===== config.mk =====
export PLATFORM = ihp-sg13g2
export DESIGN_NAME = sync_fifo_ctrl
export DESIGN_NICKNAME = d
export VERILOG_FILES = /design/src/rtl/sync_fifo_pkg.sv /design/src/rtl/sync_fifo_mem.sv /design/src/rtl/sync_fifo_ctrl.sv
export SDC_FILE = /design/constraint.sdc
export NUM_CORES = 1
export LEC_CHECK = 0
export ABC_CLOCK_PERIOD_IN_PS = 1300
export BUFFER_PORTS_ARGS = -buffer_cell sg13g2_buf_1
export CAP_MARGIN = 20
export CORE_UTILIZATION = 50
export CTS_BUF_LIST = sg13g2_buf_16
export DETAILED_ROUTE_END_ITERATION = 16
export PLACE_DENSITY = 0.78
export SLEW_MARGIN = 40
export SYNTH_ARGS = -nofsm -noshare
export SYNTH_HDL_FRONTEND = slang
export SYNTH_SLANG_ARGS = --single-unit
export TNS_END_PERCENT = 20

===== constraint.sdc =====
create_clock -name clk -period 1.3 [get_ports clk]
set_input_delay 0.13 -clock clk [delete_from_list [all_inputs] [get_ports clk]]
set_output_delay 0.13 -clock clk [all_outputs]
set_load 0.01 [all_outputs]

===== src/rtl/sync_fifo_pkg.sv =====
// rtl/sync_fifo_pkg.sv - shared constants and helpers for the single-clock FIFO
package sync_fifo_pkg;

    // Read-mode selector values for the FWFT parameter
    localparam int MODE_STD  = 0;
    localparam int MODE_FWFT = 1;

    // Widest word the parity helper accepts; callers zero-extend into it
    localparam int PARITY_MAX_W = 1024;

    // Pointer width: address bits plus one wrap bit
    function automatic int ptr_w(input int addr_width);
        return addr_width + 1;
    endfunction

    // Even parity bit: makes the total count of ones in {bit, data} even
    function automatic logic even_parity(input logic [PARITY_MAX_W-1:0] data);
        return ^data;
    endfunction

endpackage


===== src/rtl/sync_fifo_mem.sv =====
// rtl/sync_fifo_mem.sv - simple dual-port array with a registered read port
module sync_fifo_mem #(
    parameter int ADDR_WIDTH = 4,
    parameter int DATA_WIDTH = 32
) (
    input  logic                  clk,
    input  logic                  rst_n,
    input  logic                  wr_en,
    input  logic [ADDR_WIDTH-1:0] wr_addr,
    input  logic [DATA_WIDTH-1:0] wr_data,
    input  logic                  rd_en,
    input  logic [ADDR_WIDTH-1:0] rd_addr,
    output logic [DATA_WIDTH-1:0] rd_data
);

    logic [DATA_WIDTH-1:0] mem_q [2**ADDR_WIDTH];
    logic [DATA_WIDTH-1:0] rd_data_q;
    logic [DATA_WIDTH-1:0] rd_data_d;

    // Array write port; the array itself is never reset so it maps to block RAM
    always_ff @(posedge clk) begin
        if (wr_en) begin
            mem_q[wr_addr] <= wr_data;
        end
    end

    // Read-port next value: load on enable, otherwise hold
    always_comb begin
        rd_data_d = rd_data_q;
        if (rd_en) begin
            rd_data_d = mem_q[rd_addr];
        end
    end

    // Read output register; only this register is reset
    always_ff @(posedge clk or negedge rst_n) begin
        if (!rst_n) begin
            rd_data_q <= '0;
        end else begin
            rd_data_q <= rd_data_d;
        end
    end

    assign rd_data = rd_data_q;

endmodule


===== src/rtl/sync_fifo_ctrl.sv =====
// rtl/sync_fifo_ctrl.sv - single-clock FIFO, standard/FWFT read, optional parity (SYNC_FIFO_PARITY_EN)
module sync_fifo_ctrl
    import sync_fifo_pkg::*;
#(
    parameter int ADDR_WIDTH    = 4,
    parameter int DATA_WIDTH    = 32,
    parameter int FWFT          = 0,
    parameter int AFULL_THRESH  = 2**ADDR_WIDTH - 2,
    parameter int AEMPTY_THRESH = 2
) (
    input  logic                  clk,
    input  logic                  rst_n,
    input  logic                  wr_en,
    input  logic [DATA_WIDTH-1:0] wr_data,
    output logic                  full,
    output logic                  almost_full,
    output logic                  overflow,
    input  logic                  rd_en,
    output logic [DATA_WIDTH-1:0] rd_data,
    output logic                  rd_valid,
    output logic                  empty,
    output logic                  almost_empty,
    output logic                  underflow,
`ifdef SYNC_FIFO_PARITY_EN
    output logic                  parity_err,
`endif
    output logic [ADDR_WIDTH:0]   level
);

    localparam int PTR_W = ptr_w(ADDR_WIDTH);
    localparam int DEPTH = 2**ADDR_WIDTH;
`ifdef SYNC_FIFO_PARITY_EN
    localparam int MEM_W = DATA_WIDTH + 1;
`else
    localparam int MEM_W = DATA_WIDTH;
`endif
    localparam logic [PTR_W-1:0] DEPTH_LVL  = PTR_W'(DEPTH);
    localparam logic [PTR_W-1:0] AFULL_LVL  = PTR_W'(AFULL_THRESH);
    localparam logic [PTR_W-1:0] AEMPTY_LVL = PTR_W'(AEMPTY_THRESH);
    localparam logic [PTR_W-1:0] ONE        = PTR_W'(1);

    logic [PTR_W-1:0] wr_ptr_q, wr_ptr_d;
    logic [PTR_W-1:0] rd_ptr_q, rd_ptr_d;
    logic [PTR_W-1:0] level_q, level_d;
    logic             full_q, full_d;
    logic             empty_q, empty_d;
    logic             afull_q, afull_d;
    logic             aempty_q, aempty_d;
    logic             overflow_q, overflow_d;
    logic             underflow_q, underflow_d;
    logic             rd_valid_q, rd_valid_d;
    logic [MEM_W-1:0] head_q, head_d;
    logic             head_valid_q, head_valid_d;
    logic             fwd_valid_q, fwd_valid_d;
    logic [MEM_W-1:0] fwd_data_q, fwd_data_d;

    logic                  push;
    logic                  pop;
    logic                  mem_wr_en;
    logic                  mem_rd_en;
    logic [ADDR_WIDTH-1:0] mem_rd_addr;
    logic [MEM_W-1:0]      mem_rd_data;
    logic [MEM_W-1:0]      wr_word;
    logic [MEM_W-1:0]      head_src;
    logic                  mem_has_data;
    logic [MEM_W-1:0]      out_word;

`ifdef SYNC_FIFO_PARITY_EN
    assign wr_word = {even_parity(PARITY_MAX_W'(wr_data)), wr_data};
`else
    assign wr_word = wr_data;
`endif

    sync_fifo_mem #(
        .ADDR_WIDTH (ADDR_WIDTH),
        .DATA_WIDTH (MEM_W)
    ) u_mem (
        .clk     (clk),
        .rst_n   (rst_n),
        .wr_en   (mem_wr_en),
        .wr_addr (wr_ptr_q[ADDR_WIDTH-1:0]),
        .wr_data (wr_word),
        .rd_en   (mem_rd_en),
        .rd_addr (mem_rd_addr),
        .rd_data (mem_rd_data)
    );

    // Datapath: accept/reject decisions, pointer moves, memory ports and FWFT head register
    always_comb begin
        push         = wr_en && !full_q;
        pop          = rd_en && !empty_q;
        wr_ptr_d     = wr_ptr_q;
        rd_ptr_d     = rd_ptr_q;
        head_d       = head_q;
        head_valid_d = head_valid_q;
        mem_wr_en    = 1'b0;
        mem_rd_en    = 1'b0;
        mem_rd_addr  = rd_ptr_q[ADDR_WIDTH-1:0];
        mem_has_data = (wr_ptr_q != rd_ptr_q);
        // The read register missed a write that landed on its address last edge
        head_src     = fwd_valid_q ? fwd_data_q : mem_rd_data;
        fwd_valid_d  = 1'b0;
        fwd_data_d   = fwd_data_q;
        if (FWFT == MODE_STD) begin
            mem_wr_en = push;
            mem_rd_en = pop;
            if (push) wr_ptr_d = wr_ptr_q + ONE;
            if (pop)  rd_ptr_d = rd_ptr_q + ONE;
        end else begin
            // Memory holds only the words behind the head register
            if (pop) begin
                if (mem_has_data) begin
                    head_d   = head_src;
                    rd_ptr_d = rd_ptr_q + ONE;
                    if (push) begin
                        mem_wr_en = 1'b1;
                        wr_ptr_d  = wr_ptr_q + ONE;
                    end
                end else if (push) begin
                    head_d = wr_word;
                end else begin
                    head_valid_d = 1'b0;
                end
            end else if (push) begin
                if (!head_valid_q) begin
                    head_d       = wr_word;
                    head_valid_d = 1'b1;
                end else begin
                    mem_wr_en = 1'b1;
                    wr_ptr_d  = wr_ptr_q + ONE;
                end
            end
            // Keep the read register pointing at the next head candidate
            mem_rd_en   = 1'b1;
            mem_rd_addr = rd_ptr_d[ADDR_WIDTH-1:0];
            fwd_valid_d = mem_wr_en && (wr_ptr_q[ADDR_WIDTH-1:0] == rd_ptr_d[ADDR_WIDTH-1:0]);
            fwd_data_d  = wr_word;
        end
    end

    // Next-state fill level and flags, so every flag leaves a register
    always_comb begin
        level_d = level_q;
        case ({push, pop})
            2'b10:   level_d = level_q + ONE;
            2'b01:   level_d = level_q - ONE;
            default: level_d = level_q;
        endcase
        if (FWFT == MODE_STD) begin
            full_d     = (wr_ptr_d[ADDR_WIDTH] != rd_ptr_d[ADDR_WIDTH]) &&
                         (wr_ptr_d[ADDR_WIDTH-1:0] == rd_ptr_d[ADDR_WIDTH-1:0]);
            empty_d    = (wr_ptr_d == rd_ptr_d);
            rd_valid_d = pop;
        end else begin
            full_d     = (level_d == DEPTH_LVL);
            empty_d    = !head_valid_d;
            rd_valid_d = head_valid_d;
        end
        afull_d     = (level_d >= AFULL_LVL);
        aempty_d    = (level_d <= AEMPTY_LVL);
        overflow_d  = wr_en && full_q;
        underflow_d = rd_en && empty_q;
    end

    // State registers; reset clears everything at once without a clock
    always_ff @(posedge clk or negedge rst_n) begin
        if (!rst_n) begin
            wr_ptr_q     <= '0;
            rd_ptr_q     <= '0;
            level_q      <= '0;
            full_q       <= 1'b0;
            empty_q      <= 1'b1;
            afull_q      <= (AFULL_THRESH == 0);
            aempty_q     <= 1'b1;
            overflow_q   <= 1'b0;
            underflow_q  <= 1'b0;
            rd_valid_q   <= 1'b0;
            head_q       <= '0;
            head_valid_q <= 1'b0;
            fwd_valid_q  <= 1'b0;
            fwd_data_q   <= '0;
        end else begin
            wr_ptr_q     <= wr_ptr_d;
            rd_ptr_q     <= rd_ptr_d;
            level_q      <= level_d;
            full_q       <= full_d;
            empty_q      <= empty_d;
            afull_q      <= afull_d;
            aempty_q     <= aempty_d;
            overflow_q   <= overflow_d;
            underflow_q  <= underflow_d;
            rd_valid_q   <= rd_valid_d;
            head_q       <= head_d;
            head_valid_q <= head_valid_d;
            fwd_valid_q  <= fwd_valid_d;
            fwd_data_q   <= fwd_data_d;
        end
    end

    assign out_word     = (FWFT == MODE_STD) ? mem_rd_data : head_q;
    assign rd_data      = out_word[DATA_WIDTH-1:0];
    assign rd_valid     = rd_valid_q;
    assign full         = full_q;
    assign empty        = empty_q;
    assign almost_full  = afull_q;
    assign almost_empty = aempty_q;
    assign overflow     = overflow_q;
    assign underflow    = underflow_q;
    assign level        = level_q;

`ifdef SYNC_FIFO_PARITY_EN
    assign parity_err = rd_valid_q &&
                        (even_parity(PARITY_MAX_W'(out_word[DATA_WIDTH-1:0])) != out_word[DATA_WIDTH]);
`endif

endmodule


==> report_table.html, run 1 <==
<table>
<tr><th>Metric</th><th>Value</th></tr>
<tr><th colspan="2">Finish</th></tr>
<tr><td>Antenna diodes</td><td>0</td></tr>
<tr><td>Post-route standard cell area excluding fillers</td><td>59100 um^2</td></tr>
<tr><td>Fin util</td><td>62.5%</td></tr>
<tr><td>Layout cell share with drive strength beyond 1</td><td>12.1%</td></tr>
<tr><td>Net count, final</td><td>~2700</td></tr>
<tr><td>Final std cells w/o fill</td><td>2634</td></tr>
<tr><td>Synth-to-Final Area Change</td><td>23.7%</td></tr>
<tr><th colspan="2">Setup path</th></tr>
<tr><td>Launch point of the worst path</td><td>wr_ptr_q[0]$_DFF_PN0_</td></tr>
<tr><td>CP Data Required Time</td><td>1.52 ns</td></tr>
<tr><td>Critical register-to-register path startpoint</td><td>wr_ptr_q[0]$_DFF_PN0_</td></tr>
<tr><td>Startpoint kind of the worst setup timing path</td><td>register</td></tr>
<tr><td>Type of the worst setup path</td><td>register to register</td></tr>
<tr><td>Critical path endpoint category</td><td>register</td></tr>
<tr><td>Worst Path Arrival</td><td>roughly 1.5 ns</td></tr>
<tr><td>Maximum fanout along the worst path</td><td>8</td></tr>
<tr><th colspan="2">Place</th></tr>
<tr><td>Final weighted congestion of routability-driven global placement</td><td>between 0.4 and 0.5</td></tr>
<tr><td>Post-detail-place hpwl</td><td>66300 um</td></tr>
<tr><td>Placement Setup Slack</td><td>-0.0989 ns</td></tr>
<tr><td>Number of port buffers</td><td>79</td></tr>
<tr><td>Total placed cells including tap cells</td><td>2519</td></tr>
<tr><td>Cell area reported after detailed placement</td><td>about 54000 um^2</td></tr>
<tr><th colspan="2">Clock network</th></tr>
<tr><td>Total clock sinks</td><td>roughly 570</td></tr>
<tr><td>Clock edge transition at the registers on the reported setup and hold paths</td><td>0.02 ns</td></tr>
<tr><td>Clock buffer depth</td><td>3</td></tr>
<tr><td>Number of clock buffers inserted by TritonCTS</td><td>88</td></tr>
<tr><td>Clock Latency Late Sink</td><td>0.34 ns</td></tr>
<tr><td>Root buffer cell</td><td>buf_16</td></tr>
<tr><td>CTS tree</td><td>done</td></tr>
<tr><td>H-Tree Depth</td><td>4</td></tr>
<tr><th colspan="2">Pwr</th></tr>
<tr><td>Power Density</td><td>~1300 nW/um^2</td></tr>
<tr><td>Part of the power in the clock network</td><td>21.4%</td></tr>
<tr><td>Switching Power</td><td>around 17 mW</td></tr>
<tr><td>Internal Dissipation</td><td>approximately 60 mW</td></tr>
<tr><td>Proportion of power drawn by combinational gates</td><td>28.0%</td></tr>
<tr><td>IR Drop Worst-Case VDD</td><td>between 20 and 30 mV</td></tr>
<tr><td>Register share of total power</td><td>50.6%</td></tr>
<tr><td>Switch share</td><td>around 22%</td></tr>
<tr><td>Leak</td><td>2730 nW</td></tr>
<tr><th colspan="2">Routing</th></tr>
<tr><td>Wire length per cell after detailed routing</td><td>34.2 um</td></tr>
<tr><td>Metal2 Wirelength</td><td>51000 um</td></tr>
<tr><td>Metal3 WL</td><td>37400 um</td></tr>
<tr><td>Overall via count from detail_route</td><td>16017</td></tr>
<tr><td>Initial DRC Count</td><td>897</td></tr>
<tr><td>Vias per inst</td><td>approximately 6</td></tr>
<tr><td>Total routed wirelength</td><td>90200 um</td></tr>
<tr><td>Antenna Violating Nets Remaining</td><td>0</td></tr>
<tr><td>Remaining routing DRC violations</td><td>0</td></tr>
<tr><td>Total iterations of the first detailed-routing run</td><td>5</td></tr>
<tr><td>Length of routed Metal4 wiring</td><td>1760 um</td></tr>
<tr><th colspan="2">STA</th></tr>
<tr><td>Worst-case hold slack</td><td>0.0505 ns</td></tr>
<tr><td>Pins over their fanout limit</td><td>1</td></tr>
<tr><td>Worst rel slew slack</td><td>87.8%</td></tr>
<tr><td>Least-Margin Pin Slew</td><td>0.305 ns</td></tr>
<tr><td>Crit path setup slack, layout</td><td>around 0.063 ns</td></tr>
<tr><td>Pins Over Slew Limit</td><td>0</td></tr>
<tr><td>Setup repair after global routing missed its margin</td><td>true</td></tr>
<tr><td>Maximum clock rate</td><td>809 MHz</td></tr>
<tr><td>Crit share post-route</td><td>95.1%</td></tr>
<tr><td>Post-route minimum period</td><td>1.24 ns</td></tr>
<tr><td>Number of hold-slack violations in the final timing report</td><td>0</td></tr>
<tr><td>Clock skew</td><td>0.0142 ns</td></tr>
<tr><td>Setup violators final</td><td>0</td></tr>
<tr><th colspan="2">Global route</th></tr>
<tr><td>Congestion Overflow GR</td><td>0</td></tr>
<tr><td>Largest net degree at the start of global routing</td><td>17</td></tr>
<tr><td>Initial antenna violation count</td><td>0</td></tr>
<tr><td>Overall fraction of global-route tracks in use</td><td>9.95%</td></tr>
<tr><td>Via count of the first global-routing pass</td><td>17411</td></tr>
<tr><td>Wire length of the first global-routing pass</td><td>roughly 140000 um</td></tr>
<tr><th colspan="2">Synthesis</th></tr>
<tr><td>Average size of a mapped cell</td><td>26.2 um^2</td></tr>
<tr><td>Post-Syn Instances</td><td>1822</td></tr>
<tr><td>Synth warnings</td><td>1</td></tr>
<tr><td>Synth Register Bits</td><td>566</td></tr>
<tr><td>Netlist area before placement</td><td>47800 um^2</td></tr>
<tr><td>Portion of the post-synthesis area used by sequential elements</td><td>58.0%</td></tr>
<tr><td>Unique masters post-synth</td><td>33</td></tr>
<tr><th colspan="2">Run status</th></tr>
<tr><td>Violations in the final reports</td><td>fanout limit</td></tr>
<tr><td>Outcome</td><td>complete, but fails checks</td></tr>
<tr><th colspan="2">Floorplan</th></tr>
<tr><td>Chip Width</td><td>344 um</td></tr>
<tr><td>Placeable core area</td><td>between 90000 and 100000 um^2</td></tr>
<tr><td>Number of standard-cell rows in the floorplan</td><td>81</td></tr>
<tr><td>Overall die height</td><td>344 um</td></tr>
<tr><td>IO Count</td><td>80</td></tr>
<tr><td>Tapcells</td><td>0</td></tr>
<tr><td>Initial core utilization</td><td>50.6%</td></tr>
<tr><td>Die outline area</td><td>118000 um^2</td></tr>
<tr><th colspan="2">Hold path</th></tr>
<tr><td>Hold Startpoint</td><td>wr_data[7]</td></tr>
<tr><td>Worst min-delay path class</td><td>input pin to register</td></tr>
<tr><th colspan="2">Run</th></tr>
<tr><td>Maxcap violations</td><td>0</td></tr>
</table>
[cells in the final DEF, fill, tap and decap left out, types with 4 or more instances in the layout]
master / netlist / final
nor4_1: 26 / 16
nor2_2: 0 / 5
nand2_1: 6 / 6
a21oi_1: 63 / 60
tiehi: 1 / 512
buf_4: 39 / 32
xnor2_1: 12 / 12
buf_8: 24 / 96
nor2_1: 134 / 129
buf_2: 56 / 49
mux4_1: 96 / 96
nand4_1: 4 / 4
inv_1: 8 / 8
dfrbpq_1: 566 / 560
a22oi_1: 8 / 8
nor2b_1: 4 / 4
nand2b_1: 14 / 11
dlygate4sd3_1: 0 / 9
xor2_1: 5 / 5
or2_1: 5 / 5
buf_16: 0 / 106
nor4_2: 0 / 10
buf_1: 90 / 217
dfrbpq_2: 0 / 6
nor3_1: 8 / 7
mux2_1: 609 / 608
o21ai_1: 19 / 19
[routing by layer]
metal / GRT usage, % / up-vias / part of all wire, %
Metal1: - / 8185 / -
Metal2: 25.6 / 7580 / 57
Metal3: 15.0 / 248 / 41
Metal4: 0.175 / 4 / 1.9
Metal5: 0 / - / 0.017
[worst paths after layout]
path | cells past startpoint | slack (ns) | endpoint
min in group asynchronous | 2 | 0.14 | u_mem.rd_data[3]$_DFFE_PN0P_
worst max-delay path | 7 | 0.06 | u_mem.mem_q[14][2]$_DFFE_PP_
max in group asynchronous | 3 | 0.78 | u_mem.rd_data[25]$_DFFE_PN0P_
worst max register to register | 7 | 0.06 | u_mem.mem_q[14][2]$_DFFE_PP_
worst min-delay path | 2 | 0.05 | u_mem.mem_q[7][7]$_DFFE_PP_
worst min register to register | 2 | 0.30 | u_mem.rd_data[23]$_DFFE_PN0P_
[metrics by stage]
stage / setup TNS, ns / power, mW
5_1_grt: -0.124 / 78.2
6_report: 0 / 75.4
3_5_place_dp: -2.10 / 58.9
2_1_floorplan: 0 / 52.0
4_1_cts: -0.0483 / 75.2
3_3_place_gp: -0.963 / 58.0
[power by group through the flow]
stage	clock (mW)	combinational, mW	sequential (mW)
after CTS	16.2	20.9	38.1
after floorplan	0	15.0	37.0
after global placement	0	20.2	37.8
after detailed placement	0	20.6	38.3
final	16.1	21.1	38.1
after global routing	16.8	22.6	38.7
[kinds of logic (layout without fill, tap and decap cells)]
| logic type | Yosys count | count (layout) | synth area share, % |
|---|---|---|---|
| other | 1 | 512 | 0.0152 |
| XOR/XNOR | 17 | 17 | 0.516 |
| flip-flops | 566 | 566 | 58.0 |
| AND/OR/NAND/NOR | 221 | 221 | 3.89 |
| buffers and inverters | 218 | 519 | 4.91 |
| AO/OA/AOI/OAI | 94 | 94 | 1.85 |
| multiplexers | 705 | 705 | 30.8 |
[area by class of cell]
| class | instances | area (um^2) |
|---|---|---|
| clock buffers | 97 | 4400 |
| clock inverters | 1 | 7.26 |
| fillers | 4189 | 35400 |
| inverters | 9 | 54.4 |
| multi-input cells | 1037 | 17900 |
| flip-flops and latches | 566 | 27700 |
| tie cells | 512 | 3720 |
| repair buffers | 412 | 5300 |
[flip-flops by register name (all words and copies together), names as in the netlist, 5 cells and up]
register	count
u_mem.mem_q	512
u_mem.rd_data	32
rd_ptr_q	5
wr_ptr_q	5
level	5
[synth_stat cells]
| cell type | n | area, um^2 |
|---|---|---|
| nor2_1 | 134 | 973 |
| and3_1 | 3 | 38.1 |
| a21o_1 | 2 | 25.4 |
| or4_1 | 1 | 14.5 |
| buf_8 | 24 | 566 |
| inv_1 | 8 | 43.5 |
| nor2b_1 | 4 | 36.3 |
| buf_2 | 56 | 508 |
| buf_1 | 90 | 653 |
| nand4_1 | 4 | 43.5 |
| dfrbpq_1 | 566 | 27700 |
| nand3b_1 | 3 | 38.1 |
| buf_4 | 39 | 566 |
| xor2_1 | 5 | 72.6 |
| mux4_1 | 96 | 3660 |
| or2_1 | 5 | 45.4 |
| nand2_2 | 2 | 21.8 |
| nor3_1 | 8 | 72.6 |
| mux2_1 | 609 | 11000 |
| nand2_1 | 6 | 43.5 |
| and4_1 | 3 | 43.5 |
| tiehi | 1 | 7.26 |
| nand2b_1 | 14 | 127 |
| xnor2_1 | 12 | 174 |
| nor3_2 | 1 | 16.3 |
| o21ai_1 | 19 | 172 |
| a22oi_1 | 8 | 86.8 |
| inv_4 | 1 | 10.9 |
| a21oi_1 | 63 | 572 |
| nand3_1 | 3 | 27.2 |
| and2_1 | 4 | 36.3 |
| nor4_1 | 26 | 283 |
| a221oi_1 | 2 | 29.0 |
[critical path, cell delays in order, from the launching register on]
cell and delay, ns:
dfrbpq_1 0.17, buf_2 0.12, nand3b_1 0.13, buf_4 0.11, nor2_1 0.11, buf_4 0.18, buf_8 0.13, mux2_1 0.17
[what timing repair did]
action | in CTS | in global routing
hold endpoints to repair | 12 | 0
setup endpoints to repair | 39 | 211
gates resized for setup | 8 | 42
hold buffers | 9 | 0
pin swaps | 0 | 6
setup buffers | 0 | 8
No activity file was read; power rests on OpenSTA's default activity.
==> inputs of run 2 (changes only) <==
ABC_AREA = 1   (was default)
==> run 2 against run 1 <==
- the flow finishes with violations (fanout limit, setup timing)
- utilization is 0.53 points higher
- synthesized cell count up 53%
- clock power barely moved
- via count increased by 39%
- clock skew about the same
- cell area rose by 0.54%
- sequential share of layout area decreased by 0.26 points
- area after synthesis down 0.58%
- critical endpoint is now full$_DFF_PN0_
- largest cell class unchanged
- largest power group unchanged
- highest routed layer unchanged
==> report_table.html, run 2 <==
<table>
<tr><th>Metric</th><th>Value</th></tr>
<tr><th colspan="2">Pwr</th></tr>
<tr><td>Power Density</td><td>1250 nW/um^2 (was 1280 nW/um^2)</td></tr>
<tr><td>Leak</td><td>2610 nW (was 2730 nW)</td></tr>
<tr><td>IR Drop Worst-Case VDD</td><td>59.0 mV (was 29.0 mV)</td></tr>
<tr><td>Total design power</td><td>74.5 mW (was 75.4 mW)</td></tr>
<tr><th colspan="2">Floorplan</th></tr>
<tr><td>Overall die height</td><td>343 um (was 344 um)</td></tr>
<tr><td>Die outline area</td><td>118000 um^2 (about the same)</td></tr>
<tr><td>Chip Width</td><td>343 um (was 344 um)</td></tr>
<tr><td>Tapcells</td><td>0 (unchanged)</td></tr>
<tr><td>Number of standard-cell rows in the floorplan</td><td>81 (unchanged)</td></tr>
<tr><td>Initial core utilization</td><td>50.4% (was 50.6%)</td></tr>
<tr><td>Placeable core area</td><td>94200 um^2 (was 94500 um^2)</td></tr>
<tr><td>IO Count</td><td>80 (unchanged)</td></tr>
<tr><th colspan="2">Clock network</th></tr>
<tr><td>CTS tree</td><td>done (unchanged)</td></tr>
<tr><td>Clock Latency Late Sink</td><td>0.34 ns (about the same)</td></tr>
<tr><td>H-Tree Depth</td><td>4 (unchanged)</td></tr>
<tr><td>Total clock sinks</td><td>566 (unchanged)</td></tr>
<tr><td>Number of clock buffers inserted by TritonCTS</td><td>88 (unchanged)</td></tr>
<tr><td>Clock buffer depth</td><td>3 (unchanged)</td></tr>
<tr><td>Root buffer cell</td><td>buf_16 (unchanged)</td></tr>
<tr><td>Clock edge transition at the registers on the reported setup and hold paths</td><td>0.02 ns (about the same)</td></tr>
<tr><th colspan="2">Setup path</th></tr>
<tr><td>Slowest CP cell</td><td>dfrbpq_2 (was buf_4)</td></tr>
<tr><td>Maximum fanout along the worst path</td><td>4 (was 8)</td></tr>
<tr><td>CP Data Required Time</td><td>1.50 ns (was 1.52 ns)</td></tr>
<tr><td>Ordered cell list for the critical path</td><td>inv_2 -&gt; nand2_2 -&gt; inv_2 -&gt; nand2_2 -&gt; nor2_2 -&gt; buf_2 -&gt; buf_2 -&gt; a21oi_2 -&gt; nand2b_2 -&gt; xnor2_1 -&gt; nand2_1 -&gt; nor2_1 (was buf_2 -&gt; nand3b_1 -&gt; buf_4 -&gt; nor2_1 -&gt; buf_4 -&gt; buf_8 -&gt; mux2_1)</td></tr>
<tr><td>Critical register-to-register path startpoint</td><td>full$_DFF_PN0_ (was wr_ptr_q[0]$_DFF_PN0_)</td></tr>
<tr><td>Launch point of the worst path</td><td>full$_DFF_PN0_ (was wr_ptr_q[0]$_DFF_PN0_)</td></tr>
<tr><td>Highest cell delay on the worst timing path</td><td>0.19 ns (was 0.18 ns)</td></tr>
<tr><td>Startpoint kind of the worst setup timing path</td><td>register (unchanged)</td></tr>
<tr><td>CP top delay family</td><td>simple AND/OR/NAND/NOR gates (was buffers and inverters)</td></tr>
<tr><td>Worst Path Arrival</td><td>1.56 ns (was 1.45 ns)</td></tr>
<tr><td>Type of the worst setup path</td><td>register to register (unchanged)</td></tr>
<tr><td>Combined buffer and inverter count along the critical path</td><td>4 (unchanged)</td></tr>
<tr><td>Critical path endpoint category</td><td>register (unchanged)</td></tr>
<tr><th colspan="2">Synthesis</th></tr>
<tr><td>Most common library cells after synthesis</td><td>610 x o21ai_1, 604 x nand2_1, 566 x dfrbpq_1 (was 609 x mux2_1, 566 x dfrbpq_1, 134 x nor2_1)</td></tr>
<tr><td>Cell with the most instances after synthesis</td><td>o21ai_1 (was mux2_1)</td></tr>
<tr><td>Synth Register Bits</td><td>566 (unchanged)</td></tr>
<tr><td>Average size of a mapped cell</td><td>17.1 um^2 (was 26.2 um^2)</td></tr>
<tr><td>Netlist area before placement</td><td>47500 um^2 (was 47800 um^2)</td></tr>
<tr><td>Post-Syn Instances</td><td>2785 (was 1822)</td></tr>
<tr><td>Area contributors post-synth</td><td>dfrbpq_1 58%, o21ai_1 12%, nand2_1 9.2%, nand3_1 3.6%, nand2b_1 2.7% (was dfrbpq_1 58%, mux2_1 23%, mux4_1 7.7%, nor2_1 2.0%, buf_1 1.4%)</td></tr>
<tr><td>Unique masters post-synth</td><td>31 (was 33)</td></tr>
<tr><td>Largest area contributor in the netlist</td><td>dfrbpq_1 (unchanged)</td></tr>
<tr><td>Fraction of synthesized cell area taken by the top area cell type</td><td>58.4% (was 58.0%)</td></tr>
<tr><td>Portion of the post-synthesis area used by sequential elements</td><td>58.4% (was 58.0%)</td></tr>
<tr><td>Synth warnings</td><td>1 (unchanged)</td></tr>
<tr><td>Primary flip-flop cell chosen by synthesis mapping</td><td>dfrbpq_1 (unchanged)</td></tr>
<tr><th colspan="2">STA</th></tr>
<tr><td>Post-route minimum period</td><td>1.36 ns (was 1.24 ns)</td></tr>
<tr><td>Worst-case hold slack</td><td>0.0404 ns (was 0.0505 ns)</td></tr>
<tr><td>Setup violators final</td><td>54 (was 0)</td></tr>
<tr><td>Crit share post-route</td><td>105% (was 95.1%)</td></tr>
<tr><td>Maximum clock rate</td><td>735 MHz (was 809 MHz)</td></tr>
<tr><td>Setup repair after global routing missed its margin</td><td>true (unchanged)</td></tr>
<tr><td>Pins over their fanout limit</td><td>1 (unchanged)</td></tr>
<tr><td>Least-Margin Pin Slew</td><td>0.280 ns (was 0.305 ns)</td></tr>
<tr><td>Crit path setup slack, layout</td><td>-0.0603 ns (was 0.0634 ns)</td></tr>
<tr><td>Worst rel slew slack</td><td>88.8% (was 87.8%)</td></tr>
<tr><td>Number of hold-slack violations in the final timing report</td><td>0 (unchanged)</td></tr>
<tr><td>Total negative slack for setup checks</td><td>-0.839 ns (was 0 ns)</td></tr>
<tr><td>Clock skew</td><td>0.0143 ns (was 0.0142 ns)</td></tr>
<tr><td>Pins Over Slew Limit</td><td>0 (unchanged)</td></tr>
<tr><th colspan="2">Hold path</th></tr>
<tr><td>Worst min-delay path class</td><td>input pin to register (unchanged)</td></tr>
<tr><td>Hold Startpoint</td><td>wr_data[24] (was wr_data[7])</td></tr>
<tr><th colspan="2">Place</th></tr>
<tr><td>Final weighted congestion of routability-driven global placement</td><td>0.468 (was 0.461)</td></tr>
<tr><td>Number of port buffers</td><td>79 (unchanged)</td></tr>
<tr><td>Total placed cells including tap cells</td><td>3593 (was 2519)</td></tr>
<tr><td>Cell area reported after detailed placement</td><td>54300 um^2 (was 54200 um^2)</td></tr>
<tr><td>Post-detail-place hpwl</td><td>78300 um (was 66300 um)</td></tr>
<tr><td>Placement Setup Slack</td><td>-0.104 ns (was -0.0989 ns)</td></tr>
<tr><th colspan="2">Finish</th></tr>
<tr><td>Final std cells w/o fill</td><td>3725 (was 2634)</td></tr>
<tr><td>Commonest cells after routing, fill and taps aside</td><td>610 x o21ai_1, 598 x nand2_1, 563 x dfrbpq_1 (was 608 x mux2_1, 560 x dfrbpq_1, 512 x tiehi)</td></tr>
<tr><td>Register with the most flip-flops</td><td>u_mem.mem_q (unchanged)</td></tr>
<tr><td>Post-route standard cell area excluding fillers</td><td>59400 um^2 (was 59100 um^2)</td></tr>
<tr><td>Max reg flops</td><td>512 (unchanged)</td></tr>
<tr><td>Net count, final</td><td>3753 (was 2662)</td></tr>
<tr><td>Synth-to-Final Area Change</td><td>25.1% (was 23.7%)</td></tr>
<tr><td>Layout cell share with drive strength beyond 1</td><td>11.4% (was 12.1%)</td></tr>
<tr><td>Antenna diodes</td><td>0 (unchanged)</td></tr>
<tr><td>Fin util</td><td>63.1% (was 62.5%)</td></tr>
<tr><td>Most common library cell in the layout ignoring fill and taps</td><td>o21ai_1 (was mux2_1)</td></tr>
<tr><th colspan="2">Routing</th></tr>
<tr><td>Initial DRC Count</td><td>1457 (was 897)</td></tr>
<tr><td>Overall via count from detail_route</td><td>22317 (was 16017)</td></tr>
<tr><td>Wire length per cell after detailed routing</td><td>28.5 um (was 34.2 um)</td></tr>
<tr><td>Vias per inst</td><td>5.99 (was 6.08)</td></tr>
<tr><td>Remaining routing DRC violations</td><td>0 (unchanged)</td></tr>
<tr><td>Total routed wirelength</td><td>106000 um (was 90200 um)</td></tr>
<tr><td>Antenna Violating Nets Remaining</td><td>0 (unchanged)</td></tr>
<tr><td>Total iterations of the first detailed-routing run</td><td>5 (unchanged)</td></tr>
<tr><th colspan="2">Global route</th></tr>
<tr><td>Initial antenna violation count</td><td>0 (unchanged)</td></tr>
<tr><td>Overall fraction of global-route tracks in use</td><td>11.6% (was 9.95%)</td></tr>
<tr><td>Wire length of the first global-routing pass</td><td>160000 um (was 136000 um)</td></tr>
<tr><td>Congestion Overflow GR</td><td>0 (unchanged)</td></tr>
<tr><td>Via count of the first global-routing pass</td><td>22215 (was 17411)</td></tr>
<tr><td>Largest net degree at the start of global routing</td><td>17 (unchanged)</td></tr>
<tr><th colspan="2">Run</th></tr>
<tr><td>Maxcap violations</td><td>0 (unchanged)</td></tr>
<tr><th colspan="2">Run status</th></tr>
<tr><td>Violations in the final reports</td><td>fanout limit, setup timing (was fanout limit)</td></tr>
<tr><td>Outcome</td><td>complete, but fails checks (unchanged)</td></tr>
</table>
-- run 2: cell count changes in the layout (fill, tap and decap cells not counted), moves of 45 or more --
| cell | change |
|---|---|
| nand2b_1 | +129 |
| mux4_1 | -96 |
| nand3_1 | +188 |
| inv_1 | +45 |
| nand2_1 | +592 |
| o21ai_1 | +591 |
| buf_1 | +84 |
| nor2_1 | -46 |
| a221oi_1 | +48 |
| buf_4 | +72 |
| mux2_1 | -606 |
-- run 2: cell type report --
class / count / area (um^2)
Inverter: 62 / 376
Fill cell: 4539 / 34800
Tie cell: 512 / 3720
Sequential cell: 566 / 27700
Timing Repair Buffer: 582 / 6480
Clock buffer: 97 / 4400
Clock inverter: 1 / 7.26
Multi-Input combinational cell: 1905 / 16700
-- run 2: cell families after synthesis --
family | share of synthesized area (%)
flops | 58.4
compound gates | 16.4
other cells | 0.0153
simple gates | 17.9
xor+xnor | 0.550
mux | 0.0764
buf+inv | 6.64
-- run 2: worst reg2reg max path, stage by stage, from the launching register on --
cell	delay (ns)
dfrbpq_2	0.19
inv_2	0.03
nand2_2	0.10
inv_2	0.05
nand2_2	0.08
nor2_2	0.12
buf_2	0.13
buf_2	0.09
a21oi_2	0.05
nand2b_2	0.12
xnor2_1	0.13
nand2_1	0.08
nor2_1	0.07
-- run 2: repair_timing --
item / CTS / global route
cloned: 0 / 0
hold endpoints to repair: 8 / 4
pin swaps: 2 / 14
endpoints found under the setup margin: 76 / 240
setup buffers: 7 / 18
resized for setup: 15 / 59
hold buffers: 8 / 3
-- run 2: path summary, 6_finish.rpt --
path                                                 endpoint  slack, ns  cells after the start
worst max-delay path                           full$_DFF_PN0_      -0.06                     12
worst min-delay path            u_mem.mem_q[10][24]$_DFFE_PP_       0.04                      3
worst max register to register                 full$_DFF_PN0_      -0.06                     12
worst min register to register            underflow$_DFF_PN0_       0.27                      1
max in group asynchronous       u_mem.rd_data[28]$_DFFE_PN0P_       0.79                      2
min in group asynchronous       u_mem.rd_data[31]$_DFFE_PN0P_       0.16                      1
-- run 2: layer usage --
metal   up-vias  global-route usage, %  wire length (um)
Metal4        6                  0.420              4900
Metal2    10308                   26.9             52200
Metal5        -                      0                20
Metal1    11230                      -                 -
Metal3      773                   19.6             48900
-- run 2: report_power, final --
part           internal (mW)  total [mW]  switching [mW]
sequential              34.8        37.9            3.06
clock                   10.8        16.2            5.36
combinational           8.86        20.4            11.6
total                   54.5        74.5            20.0
==> inputs of run 3 (changes only) <==
CORE_UTILIZATION = 45   (was 50)
PLACE_DENSITY = 0.72   (was 0.78)
==> run 3 against run 2 <==
- count of clock-buffer cells in the layout stayed put
- flip-flop and latch count is the same
- sequential share of layout area shrank 0.96 points
- hold slack better by 0.045 ns
- non-clock buffer count increased by 12
- largest cell class unchanged
- wire length hardly changed
- highest routed layer unchanged
- the flow still finishes with violations (fanout limit, setup timing)
- total power fell by 0.10%
==> report_table.html, run 3 (same netlist as run 2, synthesis figures left out) <==
<table>
<tr><th>Metric</th><th>Value</th></tr>
<tr><th colspan="2">Floorplan</th></tr>
<tr><td>Die outline area</td><td>130000 um^2 (was 118000 um^2)</td></tr>
<tr><td>Overall die height</td><td>360 um (was 343 um)</td></tr>
<tr><td>Number of standard-cell rows in the floorplan</td><td>85 (was 81)</td></tr>
<tr><td>Tapcells</td><td>0 (unchanged)</td></tr>
<tr><td>Placeable core area</td><td>104000 um^2 (was 94200 um^2)</td></tr>
<tr><td>IO Count</td><td>80 (unchanged)</td></tr>
<tr><td>Chip Width</td><td>360 um (was 343 um)</td></tr>
<tr><td>Initial core utilization</td><td>45.6% (was 50.4%)</td></tr>
<tr><th colspan="2">STA</th></tr>
<tr><td>Maximum clock rate</td><td>752 MHz (was 735 MHz)</td></tr>
<tr><td>Setup violators final</td><td>14 (was 54)</td></tr>
<tr><td>Pins over their fanout limit</td><td>1 (unchanged)</td></tr>
<tr><td>Clock skew</td><td>0.0270 ns (was 0.0143 ns)</td></tr>
<tr><td>Pins Over Slew Limit</td><td>0 (unchanged)</td></tr>
<tr><td>Setup repair after global routing missed its margin</td><td>true (unchanged)</td></tr>
<tr><td>Worst rel slew slack</td><td>87.0% (was 88.8%)</td></tr>
<tr><td>Crit share post-route</td><td>102% (was 105%)</td></tr>
<tr><td>Least-Margin Pin Slew</td><td>0.327 ns (was 0.280 ns)</td></tr>
<tr><td>Crit path setup slack, layout</td><td>-0.0294 ns (was -0.0603 ns)</td></tr>
<tr><td>Total negative slack for setup checks</td><td>-0.145 ns (was -0.839 ns)</td></tr>
<tr><td>Number of hold-slack violations in the final timing report</td><td>0 (unchanged)</td></tr>
<tr><td>Worst-case hold slack</td><td>0.0853 ns (was 0.0404 ns)</td></tr>
<tr><td>Post-route minimum period</td><td>1.33 ns (was 1.36 ns)</td></tr>
<tr><th colspan="2">Finish</th></tr>
<tr><td>Most common library cell in the layout ignoring fill and taps</td><td>o21ai_1 (unchanged)</td></tr>
<tr><td>Layout fillers</td><td>5332 (was 4539)</td></tr>
<tr><td>Area of the multi-input gates</td><td>16700 um^2 (about the same)</td></tr>
<tr><td>Post-route standard cell area excluding fillers</td><td>60700 um^2 (was 59400 um^2)</td></tr>
<tr><td>Total area of sequential cells</td><td>27700 um^2 (about the same)</td></tr>
<tr><td>Antenna diodes</td><td>0 (unchanged)</td></tr>
<tr><td>Final std cells w/o fill</td><td>3737 (was 3725)</td></tr>
<tr><td>Commonest cells after routing, fill and taps aside</td><td>610 x o21ai_1, 586 x nand2_1, 561 x dfrbpq_1 (was 610 x o21ai_1, 598 x nand2_1, 563 x dfrbpq_1)</td></tr>
<tr><td>Synth-to-Final Area Change</td><td>27.7% (was 25.1%)</td></tr>
<tr><td>Net count, final</td><td>3765 (was 3753)</td></tr>
<tr><td>Register with the most flip-flops</td><td>u_mem.mem_q (unchanged)</td></tr>
<tr><td>Max reg flops</td><td>512 (unchanged)</td></tr>
<tr><td>Layout cell share with drive strength beyond 1</td><td>12.1% (was 11.4%)</td></tr>
<tr><th colspan="2">Run status</th></tr>
<tr><td>Outcome</td><td>complete, but fails checks (unchanged)</td></tr>
<tr><td>Violations in the final reports</td><td>fanout limit, setup timing (unchanged)</td></tr>
<tr><th colspan="2">Pwr</th></tr>
<tr><td>Leak</td><td>3180 nW (was 2610 nW)</td></tr>
<tr><td>IR Drop Worst-Case VDD</td><td>59.8 mV (was 59.0 mV)</td></tr>
<tr><td>Total design power</td><td>74.4 mW (was 74.5 mW)</td></tr>
<tr><td>Power Density</td><td>1230 nW/um^2 (was 1250 nW/um^2)</td></tr>
<tr><th colspan="2">Hold path</th></tr>
<tr><td>Worst min-delay path class</td><td>input pin to register (unchanged)</td></tr>
<tr><td>Hold Startpoint</td><td>wr_data[3] (was wr_data[24])</td></tr>
<tr><th colspan="2">Global route</th></tr>
<tr><td>Congestion Overflow GR</td><td>0 (unchanged)</td></tr>
<tr><td>Overall fraction of global-route tracks in use</td><td>10.5% (was 11.6%)</td></tr>
<tr><td>Largest net degree at the start of global routing</td><td>17 (unchanged)</td></tr>
<tr><td>Wire length of the first global-routing pass</td><td>158000 um (was 160000 um)</td></tr>
<tr><td>Initial antenna violation count</td><td>0 (unchanged)</td></tr>
<tr><td>Via count of the first global-routing pass</td><td>22099 (was 22215)</td></tr>
<tr><th colspan="2">Setup path</th></tr>
<tr><td>Critical path endpoint category</td><td>register (unchanged)</td></tr>
<tr><td>Ordered cell list for the critical path</td><td>inv_2 -&gt; nand2_2 -&gt; inv_2 -&gt; nand2_2 -&gt; nor2_2 -&gt; buf_1 -&gt; a21oi_1 -&gt; nand2b_2 -&gt; xnor2_1 -&gt; nand3_1 (was inv_2 -&gt; nand2_2 -&gt; inv_2 -&gt; nand2_2 -&gt; nor2_2 -&gt; buf_2 -&gt; buf_2 -&gt; a21oi_2 -&gt; nand2b_2 -&gt; xnor2_1 -&gt; nand2_1 -&gt; nor2_1)</td></tr>
<tr><td>Type of the worst setup path</td><td>register to register (unchanged)</td></tr>
<tr><td>Slowest CP cell</td><td>dfrbpq_2 (unchanged)</td></tr>
<tr><td>Maximum fanout along the worst path</td><td>6 (was 4)</td></tr>
<tr><td>Worst Path Arrival</td><td>1.53 ns (was 1.56 ns)</td></tr>
<tr><td>CP Data Required Time</td><td>1.50 ns (about the same)</td></tr>
<tr><td>Highest cell delay on the worst timing path</td><td>0.19 ns (about the same)</td></tr>
<tr><td>Critical register-to-register path startpoint</td><td>full$_DFF_PN0_ (unchanged)</td></tr>
<tr><td>Startpoint kind of the worst setup timing path</td><td>register (unchanged)</td></tr>
<tr><td>Launch point of the worst path</td><td>full$_DFF_PN0_ (unchanged)</td></tr>
<tr><th colspan="2">Clock network</th></tr>
<tr><td>Clock buffer depth</td><td>3 (unchanged)</td></tr>
<tr><td>Clock edge transition at the registers on the reported setup and hold paths</td><td>0.03 ns (was 0.02 ns)</td></tr>
<tr><td>CTS tree</td><td>done (unchanged)</td></tr>
<tr><td>H-Tree Depth</td><td>4 (unchanged)</td></tr>
<tr><td>Total clock sinks</td><td>566 (unchanged)</td></tr>
<tr><td>Number of clock buffers inserted by TritonCTS</td><td>88 (unchanged)</td></tr>
<tr><td>Clock Latency Late Sink</td><td>0.35 ns (was 0.34 ns)</td></tr>
<tr><td>Root buffer cell</td><td>buf_16 (unchanged)</td></tr>
<tr><th colspan="2">Routing</th></tr>
<tr><td>Total iterations of the first detailed-routing run</td><td>5 (unchanged)</td></tr>
<tr><td>Vias per inst</td><td>5.90 (was 5.99)</td></tr>
<tr><td>Antenna Violating Nets Remaining</td><td>0 (unchanged)</td></tr>
<tr><td>Wire length per cell after detailed routing</td><td>28.4 um (was 28.5 um)</td></tr>
<tr><td>Remaining routing DRC violations</td><td>0 (unchanged)</td></tr>
<tr><td>Overall via count from detail_route</td><td>22066 (was 22317)</td></tr>
<tr><td>Total routed wirelength</td><td>106000 um (about the same)</td></tr>
<tr><td>Initial DRC Count</td><td>1186 (was 1457)</td></tr>
<tr><th colspan="2">Place</th></tr>
<tr><td>Final weighted congestion of routability-driven global placement</td><td>0.464 (was 0.468)</td></tr>
<tr><td>Number of port buffers</td><td>79 (unchanged)</td></tr>
<tr><td>Post-detail-place hpwl</td><td>78200 um (was 78300 um)</td></tr>
<tr><td>Total placed cells including tap cells</td><td>3601 (was 3593)</td></tr>
<tr><td>Cell area reported after detailed placement</td><td>54100 um^2 (was 54300 um^2)</td></tr>
<tr><th colspan="2">Run</th></tr>
<tr><td>Maxcap violations</td><td>0 (unchanged)</td></tr>
</table>
## run 3: changes by cell type in the layout (fill, tap and decap cells not counted), moves of 4 or more
cell / delta
nand2_2: +12
buf_8: +34
buf_1: -6
a21oi_1: +4
nand2_1: -12
a21oi_2: -4
buf_16: +23
buf_4: -36
## run 3: worst max-delay path, delay by kind of cell (launching register included)
kind | cells | cell delay (ns)
AOI/OAI and AO/OA | 1 | 0.07
xor gates and xnor gates | 1 | 0.14
buffers and inverters | 3 | 0.21
DFF | 1 | 0.19
and+or+nand+nor | 5 | 0.58
## run 3: timing repair
action	CTS	global route
resized for setup	28	223
hold endpoints to repair	7	4
hold buffers	6	3
endpoints found under the setup margin	170	492
pin swaps	3	11
setup buffers	3	26
## run 3: layer usage
| layer | GRT usage, % | vias up | wire, um |
|---|---|---|---|
| Metal5 | 0 | - | 2 |
| Metal2 | 23.7 | 10240 | 51000 |
| Metal3 | 18.7 | 566 | 50600 |
| Metal4 | 0.111 | 2 | 4380 |
| Metal1 | - | 11258 | - |
## run 3: layout make-up
| cell class | count | share of cell area, % |
|---|---|---|
| clock buffers | 97 | 7.25 |
| tie cells | 512 | 6.13 |
| repair buffers | 594 | 12.7 |
| inverters | 62 | 0.622 |
| clock inverters | 1 | 0.0120 |
| flip-flops and latches | 566 | 45.7 |
| multi-input cells | 1905 | 27.5 |
## run 3: power breakdown
part | total (mW) | switching, mW | internal [mW]
Sequential | 37.8 | 3.02 | 34.8
Clock | 16.2 | 5.36 | 10.8
Combinational | 20.4 | 11.4 | 9.01
## run 3: worst paths after layout
| path | to | slack [ns] | cells after the start |
|---|---|---|---|
| worst min register to register | underflow$_DFF_PN0_ | 0.25 | 1 |
| max in group asynchronous | u_mem.rd_data[14]$_DFFE_PN0P_ | 0.77 | 3 |
| worst max-delay path | empty$_DFF_PN1_ | -0.03 | 10 |
| min in group asynchronous | overflow$_DFF_PN0_ | 0.22 | 1 |
| worst min-delay path | u_mem.mem_q[2][3]$_DFFE_PP_ | 0.09 | 3 |
| worst max register to register | empty$_DFF_PN1_ | -0.03 | 10 |
## run 3: metrics by stage
stage                     setup slack [ns]  util [%]
after global placement             -0.0693      51.9
after global routing                -0.164      58.2
final                              -0.0294      58.2
after floorplan                      0.174         -
after detailed placement            -0.211      51.9
after CTS                          -0.0580      56.3
